**config.mk**
```make
export PLATFORM = asap7
export DESIGN_NAME = display_scan_ctrl
export DESIGN_NICKNAME = d
export VERILOG_FILES = /design/src/rtl/display_scan_ctrl.sv
export SDC_FILE = /design/constraint.sdc
export NUM_CORES = 1
export LEC_CHECK = 0
export BUFFER_PORTS_ARGS = -buffer_cell BUFx2_ASAP7_75t_R
export CAP_MARGIN = 20
export CORE_UTILIZATION = 43
export CORNER = TC
export DETAILED_ROUTE_END_ITERATION = 12
export PLACE_DENSITY_LB_ADDON = 0.1
export REMOVE_ABC_BUFFERS = 1
export SYNTH_ARGS = -nofsm -noshare
export SYNTH_HDL_FRONTEND = slang
export SYNTH_SLANG_ARGS = --single-unit
```
**constraint.sdc**
```tcl
# times in ps, capacitances in fF
create_clock -name clk_i -period 430 [get_ports clk_i]
set_clock_uncertainty 20 [all_clocks]
set_input_delay 43 -clock clk_i [delete_from_list [all_inputs] [get_ports clk_i]]
set_output_delay 43 -clock clk_i [all_outputs]
set_load 2 [all_outputs]
```
**src/rtl/display_scan_ctrl.sv**
```systemverilog
// display_scan_ctrl: time-multiplexes one hex-to-7-segment decoder across an
// 8-digit common-anode display. Holds an 8 x 4-bit digit register file,
// scans one digit per slot of REFRESH_DIV cycles and blanks all anodes for
// the first BLANK_CYCLES cycles of every slot to suppress ghosting.
//
// Optional feature macro: DISPLAY_BRIGHTNESS_EN (adds bright_i, which trims
// the lit part of each slot).
//
// Ports:
//   clk_i          system clock, rising edge
//   rst_i          synchronous active-high reset
//   wr_en_i        digit register write strobe
//   wr_addr_i[2:0] digit index written
//   wr_data_i[3:0] nibble written
//   digit_en_i[7:0] per-digit enable (0 keeps that anode off for its slot)
//   bright_i[2:0]  brightness level, sampled at slot start (macro only)
//   dig_bin_o[3:0] nibble of the current slot, to the decoder
//   an_o[7:0]      active-low anode drive, at most one bit low
//   cur_digit_o[2:0] index of the current slot
//   frame_tick_o   one-cycle pulse at the start of digit-0 slot after a wrap
module display_scan_ctrl #(
   parameter int unsigned REFRESH_DIV  = 100000,
   parameter int unsigned BLANK_CYCLES = 16,
   parameter int unsigned NUM_DIGITS   = 8
) (
   input  logic       clk_i,
   input  logic       rst_i,
   input  logic       wr_en_i,
   input  logic [2:0] wr_addr_i,
   input  logic [3:0] wr_data_i,
   input  logic [7:0] digit_en_i,
`ifdef DISPLAY_BRIGHTNESS_EN
   input  logic [2:0] bright_i,
`endif
   output logic [3:0] dig_bin_o,
   output logic [7:0] an_o,
   output logic [2:0] cur_digit_o,
   output logic       frame_tick_o
);

   localparam int unsigned CW      = $clog2(REFRESH_DIV);
   localparam int unsigned LW      = CW + 4;
   localparam int unsigned SHOW_LEN = REFRESH_DIV - BLANK_CYCLES;

   typedef enum logic {BLANK = 1'b0, SHOW = 1'b1} state_e;

   // cnt_q is the slot offset that the next clock edge will present
   logic [CW-1:0] cnt_q, cnt_d;
   state_e        state_q, state_d;
   logic [2:0]    cur_q, cur_d;
   logic          started_q, started_d;
   logic          en_q, en_d;
   logic [3:0]    dig_q, dig_d;
   logic [7:0]    an_q, an_d;
   logic          tick_q, tick_d;
   logic [3:0]    digit_q [NUM_DIGITS];

   logic [2:0]    next_idx;
   logic [CW-1:0] show_off;
   logic [LW-1:0] lit_len;

`ifdef DISPLAY_BRIGHTNESS_EN
   logic [2:0]    bright_q;
   logic [LW-1:0] lit_prod;

   // Brightness is reset-independent; latched at slot start
   always_ff @(posedge clk_i) begin
      if (cnt_q == '0) bright_q <= bright_i;
   end

   // Lit window = max(1, floor(S*(bright+1)/8))
   always_comb begin
      lit_prod = LW'(SHOW_LEN) * (LW'(bright_q) + LW'(1));
      lit_len  = lit_prod >> 3;
      if (lit_len == '0) lit_len = LW'(1);
   end
`else
   assign lit_len = LW'(SHOW_LEN);
`endif

   // Next-state and registered-output logic
   always_comb begin
      cnt_d     = (cnt_q == CW'(REFRESH_DIV - 1)) ? '0 : cnt_q + CW'(1);
      state_d   = state_q;
      cur_d     = cur_q;
      started_d = 1'b1;
      en_d      = en_q;
      dig_d     = dig_q;
      tick_d    = 1'b0;
      an_d      = 8'hFF;
      show_off  = cnt_q - CW'(BLANK_CYCLES);
      next_idx  = started_q ? cur_q + 3'd1 : 3'd0;

      // Slot start: advance digit and sample nibble/enable (pre-write contents)
      if (cnt_q == '0) begin
         cur_d  = next_idx;
         dig_d  = digit_q[next_idx];
         en_d   = digit_en_i[next_idx];
         tick_d = started_q && (cur_q == 3'd7);
      end

      case (state_q)
         BLANK:   if (cnt_q == CW'(BLANK_CYCLES)) state_d = SHOW;
         SHOW:    if (cnt_q == '0) state_d = BLANK;
         default: state_d = BLANK;
      endcase

      // en_q/cur_q are already valid here since SHOW never starts at offset 0
      if ((state_d == SHOW) && en_q && (LW'(show_off) < lit_len))
         an_d = ~(8'b1 << cur_q);
   end

   // State, output and digit register file
   always_ff @(posedge clk_i) begin
      if (rst_i) begin
         cnt_q     <= '0;
         state_q   <= BLANK;
         cur_q     <= 3'd0;
         started_q <= 1'b0;
         en_q      <= 1'b0;
         dig_q     <= 4'd0;
         an_q      <= 8'hFF;
         tick_q    <= 1'b0;
         for (int i = 0; i < int'(NUM_DIGITS); i++) digit_q[i] <= 4'd0;
      end else begin
         cnt_q     <= cnt_d;
         state_q   <= state_d;
         cur_q     <= cur_d;
         started_q <= started_d;
         en_q      <= en_d;
         dig_q     <= dig_d;
         an_q      <= an_d;
         tick_q    <= tick_d;
         if (wr_en_i) digit_q[wr_addr_i] <= wr_data_i;
      end
   end

   assign dig_bin_o    = dig_q;
   assign an_o         = an_q;
   assign cur_digit_o  = cur_q;
   assign frame_tick_o = tick_q;

endmodule

```
# After elaboration in Yosys (flattened, before gate mapping)
# Memories as Yosys holds them, arrays and structs flattened. A register that Yosys moved wholly into a read port is not among the register bits.
# Cells that the tools add are included.
[totals]
output_inout_bits = 16
memories = 1
word_cells = 44
ff_bits = 32
in_bits = 18
mem_bits_rw = 32
[op_classes]
bitwise_logic = 4
eq_ne = 3
n_addsub = 3
magnitude_cmp = 2
n_mux = 15
n_reduce_logical = 8
shift = 1
[mem_list]
columns = ["memory", "words", "width", "rd", "rd_clocked_by_memory_dff", "write_ports", "line_no", "source"]
rows = [
  ["digit_q", 8, 4, 1, 1, 8, "56", "logic [3:0] digit_q [NUM_DIGITS];"],
]
[ops]
columns = ["cell", "count"]
rows = [
  ["adder 17 x 1 -> 17 bit (second input constant)", 1],
  ["equality test 17 bit (second input constant)", 1],
  ["equality test 17 x 5 -> 1 bit (second input constant)", 1],
  ["logical NOT 17 bit", 1],
  ["less-than comparator 17 bit (second input constant)", 1],
  ["subtractor 17 x 5 -> 17 bit (second input constant)", 1],
  ["two-way mux 1 bit", 10],
  ["NOT 8 bit", 1],
  ["left shift 1 x 3 -> 8 bit (first input constant)", 1],
  ["two-way mux 3 bit", 2],
  ["OR reduction 2 bit", 3],
  ["less-than comparator 3 x 4 -> 1 bit (second input constant)", 1],
  ["two-way mux 4 bit", 1],
  ["OR reduction 4 bit", 1],
  ["adder 3 x 1 -> 3 bit (second input constant)", 1],
  ["binary-select mux 1 bit (select 3 bit)", 1],
  ["equality test 3 bit (second input constant)", 1],
  ["logical AND 1 bit", 3],
  ["NOT 1 bit", 3],
  ["case mux 1 bit (2 select lines)", 1],
]

# Longest topological paths before layout
[depth]
ltp_word = 7
mapped_depth = 7
ltp_nobuf = 5

# Worst setup path before layout
# Ideal clock, no wire load.
[synth_timing]
kind = "register to register"
start = "reg cnt_q[0]"
end = "reg cnt_q[16]"
n_path_buf = 0
required_ps = 395.0
arrival_ps = 303.3
period_less_slack_ps = 338.3
setup_time_ps = 15.0
path_slack_ps = 91.7
path_stages_with_launch = 6
path_cell_list = "DFFHQNx1 -> OR5x1 -> OR5x1 -> OR5x1 -> XOR2x2 -> AND2x4"
[synth_via]
elab_chain_len = 2
elab_cells_between_ends = 3
classes_between = "1 x add/sub; 1 x eq/ne; 1 x reduce/logical"
[synth_lines]
columns = ["item", "line_no", "source"]
rows = [
  ["start: declaration", "48", "logic [CW-1:0] cnt_q, cnt_d;"],
  ["start signal: assignment", "126", "cnt_q <= cnt_d;"],
  ["branches (longest 2 deep; another with adder 17 x 1 -> 17 bit)", "n/a", ""],
]
# Several ways; the timed one is not identified.
# A chain may end at the register's enable or synchronous reset.

# Worst setup path after layout
# Ends and elaborated chain as after synthesis.

==> impl_metrics.prom <==
# TYPE chip_impl_metric gauge
chip_impl_info{name="run_status",value="complete, no violations"} 1
chip_impl_info{name="top_post_synthesis_cells_by_area",value="DFFHQNx1_ASAP7_75t_R, AO21x1_ASAP7_75t_R, OA21x2_ASAP7_75t_R"} 1
chip_impl_info{name="root_buffer",value="BUFx2_ASAP7_75t_R"} 1
chip_impl_metric{name="globalplace.congestion",unit=""} 0.5130
chip_impl_metric{name="wire_length_of_the_first_global_routing_pass",unit="um"} 1391
chip_impl_metric{name="timing.slew.headroom",unit="%"} 60.29
chip_impl_metric{name="placement.io_buffers",unit=""} 33
chip_impl_metric{name="first_iter_violations",unit=""} 50
chip_impl_metric{name="initial_core_util",unit="%"} 43.96
chip_impl_metric{name="vdd_ir_drop_max",unit="uV"} 2283
chip_impl_metric{name="syn_area",unit="um2"} 47.01
chip_impl_metric{name="via_count_of_the_first_global_routing_pass",unit=""} 2885
chip_impl_info{name="hold_path_class",value="in -> reg"} 1
chip_impl_metric{name="core_area",unit="um2"} 106.9
chip_impl_metric{name="period_minus_slack",unit="ps"} 353.2
chip_impl_metric{name="finalSetupTns",unit="ps"} 0
chip_impl_metric{name="post_drt_wl_per_cell",unit="um"} 1.888
chip_impl_metric{name="clk_transition_reported_paths",unit="ps"} 33
chip_impl_metric{name="io_pins",unit=""} 34
chip_impl_metric{name="grt-ovfl-total",unit=""} 0
chip_impl_metric{name="post_route_cells_drive_above_1_share",unit="%"} 30.59
chip_impl_metric{name="route.detailed.drc",unit=""} 0
chip_impl_metric{name="detail_routed_via_count_per_cell",unit=""} 6.880
chip_impl_info{name="netlist_top_cells_count",value="DFFHQNx1_ASAP7_75t_R, AO21x1_ASAP7_75t_R, OA21x2_ASAP7_75t_R"} 1
chip_impl_info{name="startpoint_type",value="flop"} 1
chip_impl_metric{name="critPathRequiredTime",unit="ps"} 462
chip_impl_metric{name="dr_total_vias",unit=""} 3199
chip_impl_metric{name="placementRows",unit=""} 38
chip_impl_metric{name="dpl.hpwl",unit="um"} 641
chip_impl_metric{name="globalRouteTotalUtil",unit="%"} 7.230
chip_impl_metric{name="num-fill-cells",unit=""} 559
chip_impl_info{name="synth_top_cell_by_area",value="DFFHQNx1_ASAP7_75t_R"} 1
chip_impl_metric{name="cts.sinks",unit=""} 68
chip_impl_metric{name="critical_path_arrival",unit="ps"} 385
chip_impl_metric{name="antenna_left",unit=""} 0
chip_impl_metric{name="grt_start_max_net_pins",unit=""} 32
chip_impl_metric{name="cp_max_fo",unit=""} 7
chip_impl_info{name="kind_of_critical_path",value="reg -> reg"} 1
chip_impl_metric{name="worst_pin_slew",unit="ps"} 127.1
chip_impl_info{name="unrepaired_setup_endpoints_after_global_routing",value="no"} 1
chip_impl_info{name="synthFlopType",value="DFFHQNx1_ASAP7_75t_R"} 1
chip_impl_metric{name="initial_drt_pass_iterations",unit=""} 2
chip_impl_info{name="path_common_cell",value="OR5x1_ASAP7_75t_R"} 1
chip_impl_metric{name="n_antenna_cell",unit=""} 0
chip_impl_metric{name="synth_seq_area_share",unit="%"} 42.18
chip_impl_metric{name="tritoncts.num_buffers",unit=""} 9
chip_impl_metric{name="p_per_area",unit="mW/mm2"} 6730
chip_impl_info{name="cp-end-kind",value="flop"} 1
chip_impl_metric{name="final_hold_viol_count",unit=""} 0
chip_impl_metric{name="die_area",unit="um2"} 155.1
chip_impl_metric{name="yosys_warnings",unit=""} 1
chip_impl_metric{name="synth_async_sr_flop_share",unit="%"} 0
chip_impl_metric{name="clk-insertion-delay-late",unit="ps"} 63
chip_impl_metric{name="finish.net_count",unit=""} 403
chip_impl_info{name="cp_slowest_cell",value="DFFHQNx1_ASAP7_75t_R"} 1
chip_impl_metric{name="layout_stage_area_growth_over_the_synthesis_result",unit="%"} 10.76
chip_impl_metric{name="crit_path_max_incr_delay",unit="ps"} 74
chip_impl_metric{name="achievable_frequency",unit="GHz"} 2.831
chip_impl_metric{name="max-clock-path-buffers",unit=""} 2
chip_impl_metric{name="drv_slew",unit=""} 0
chip_impl_metric{name="post-synth-top-area-fraction",unit="%"} 42.18
chip_impl_metric{name="worst_hold_slack",unit="ps"} 6.517
chip_impl_metric{name="post_synth.cell_area_avg",unit="um2"} 0.1324
chip_impl_metric{name="setup_viol",unit=""} 0
chip_impl_metric{name="power.static_leakage",unit="nW"} 47.49
chip_impl_metric{name="syn-instance-count",unit=""} 355
chip_impl_metric{name="worst-path-buf-inv",unit=""} 0
chip_impl_metric{name="fp.dieH",unit="um"} 12.46
chip_impl_metric{name="total_of_flip_flops_plus_latches_after_synthesis",unit=""} 68
chip_impl_metric{name="dieWidth",unit="um"} 12.46
chip_impl_info{name="critical_path.top_delay_family",value="simple AND/OR/NAND/NOR gates"} 1
chip_impl_metric{name="max_cap_violation_count",unit=""} 0
chip_impl_info{name="cts_tree",value="done"} 1
chip_impl_info{name="crit_path_cell_trace",value="OR5x1 > OR5x1 > OR5x1 > XOR2x2 > AND2x4"} 1
chip_impl_metric{name="total_number_of_h_tree_levels",unit=""} 3
chip_impl_metric{name="finalWirelength",unit="um"} 878
chip_impl_metric{name="r2r_slack",unit="ps"} 77
chip_impl_metric{name="post_synth_num_cell_types",unit=""} 27
chip_impl_metric{name="period_share",unit="%"} 82.14
chip_impl_info{name="synth_most_common_cell",value="DFFHQNx1_ASAP7_75t_R"} 1
per-stage QoR:
step	setup slack, ps	utilization [%]	power, W	instances	instance area [um2]
after CTS	76.78	48.69	0.0003526	465	52.07
final	76.79	48.69	0.0003504	465	52.07
after global routing	70.47	48.69	0.0003610	465	52.07
after global placement	83.10	47.11	0.0002451	446	50.37
after floorplan	67.47	-	0.0002326	333	45.40
after detailed placement	80.61	47.11	0.0002453	446	50.37
worst paths after layout:
path / start / end / cells after the start
worst min register to register: digit_q[2][3]$_SDFFCE_PN0P_ / digit_q[2][3]$_SDFFCE_PN0P_ / 2
worst max-delay path: cnt_q[0]$_SDFF_PP0_ / cnt_q[16]$_SDFF_PP0_ / 5
worst min-delay path: wr_data_i[1] / digit_q[3][1]$_SDFFCE_PN0P_ / 3
worst max register to register: cnt_q[0]$_SDFF_PP0_ / cnt_q[16]$_SDFF_PP0_ / 5
repair_timing:
item | 4_1_cts | 5_1_grt
setup buffers | 0 | 0
hold buffers | 4 | 0
resized for setup | 0 | 0
hold endpoints to repair | 32 | 0
power by group:
part	total, W	switching [W]	leakage, nW	internal (W)
registers	0.000197	0.00000505	14.9	0.000192
logic	0.0000405	0.0000214	31.0	0.0000191
clock network	0.000113	0.0000633	1.53	0.0000496
total	0.000350	0.0000897	47.5	0.000261
cell families (layout without fill, tap and decap cells):
family | after synthesis | in the layout | share of synthesized area (%)
AOI/OAI and AO/OA | 119 | 119 | 26.09
xor gates and xnor gates | 4 | 4 | 1.365
buffers and inverters | 50 | 84 | 6.048
DFF | 68 | 68 | 42.18
and+or+nand+nor | 114 | 114 | 24.32
layer usage:
metal	wire, um	up-vias	track usage [%]
M1	-	1313	-
M2	411	1757	18.15
M3	381	105	12.57
M4	58	24	2.026
M5	26	0	2.967
M6	0	0	0
M7	0	-	0
layout make-up:
class,count,area (um2),area share [%]
Multi-Input combinational cell,237,24.33,46.74
Sequential cell,68,19.83,38.08
Timing Repair Buffer,41,3.047,5.853
Tap cell,76,2.216,4.257
Clock buffer,15,1.400,2.688
Inverter,28,1.239,2.380
cell usage in the layout (no fill, tap or decap), types with 5 or more instances in the layout:
master,synthesis,routed
AND3x1_ASAP7_75t_R,24,24
BUFx2_ASAP7_75t_R,22,47
AOI21x1_ASAP7_75t_R,6,6
NOR3x1_ASAP7_75t_R,13,13
NAND2x1_ASAP7_75t_R,19,19
OR4x1_ASAP7_75t_R,11,11
OR2x2_ASAP7_75t_R,8,8
INVx1_ASAP7_75t_R,27,27
AND2x2_ASAP7_75t_R,5,5
OA21x2_ASAP7_75t_R,39,39
OAI21x1_ASAP7_75t_R,18,18
DFFHQNx1_ASAP7_75t_R,68,68
AO21x1_ASAP7_75t_R,46,46
OR3x1_ASAP7_75t_R,19,19
worst reg2reg max path: stages (launching register included):
cell	delay, ps
DFFHQNx1_ASAP7_75t_R	74
OR5x1_ASAP7_75t_R	67
OR5x1_ASAP7_75t_R	69
OR5x1_ASAP7_75t_R	58
XOR2x2_ASAP7_75t_R	38
AND2x4_ASAP7_75t_R	18
state kept, by name (all words and copies together), names as in the netlist:
register and cells:
cur_digit_o 3, frame_tick_o 1, cnt_q 17, digit_q 32, dig_bin_o 4, en_q 1
an_o 8, state_q 1, started_q 1
(Power assumes the default switching activity.)
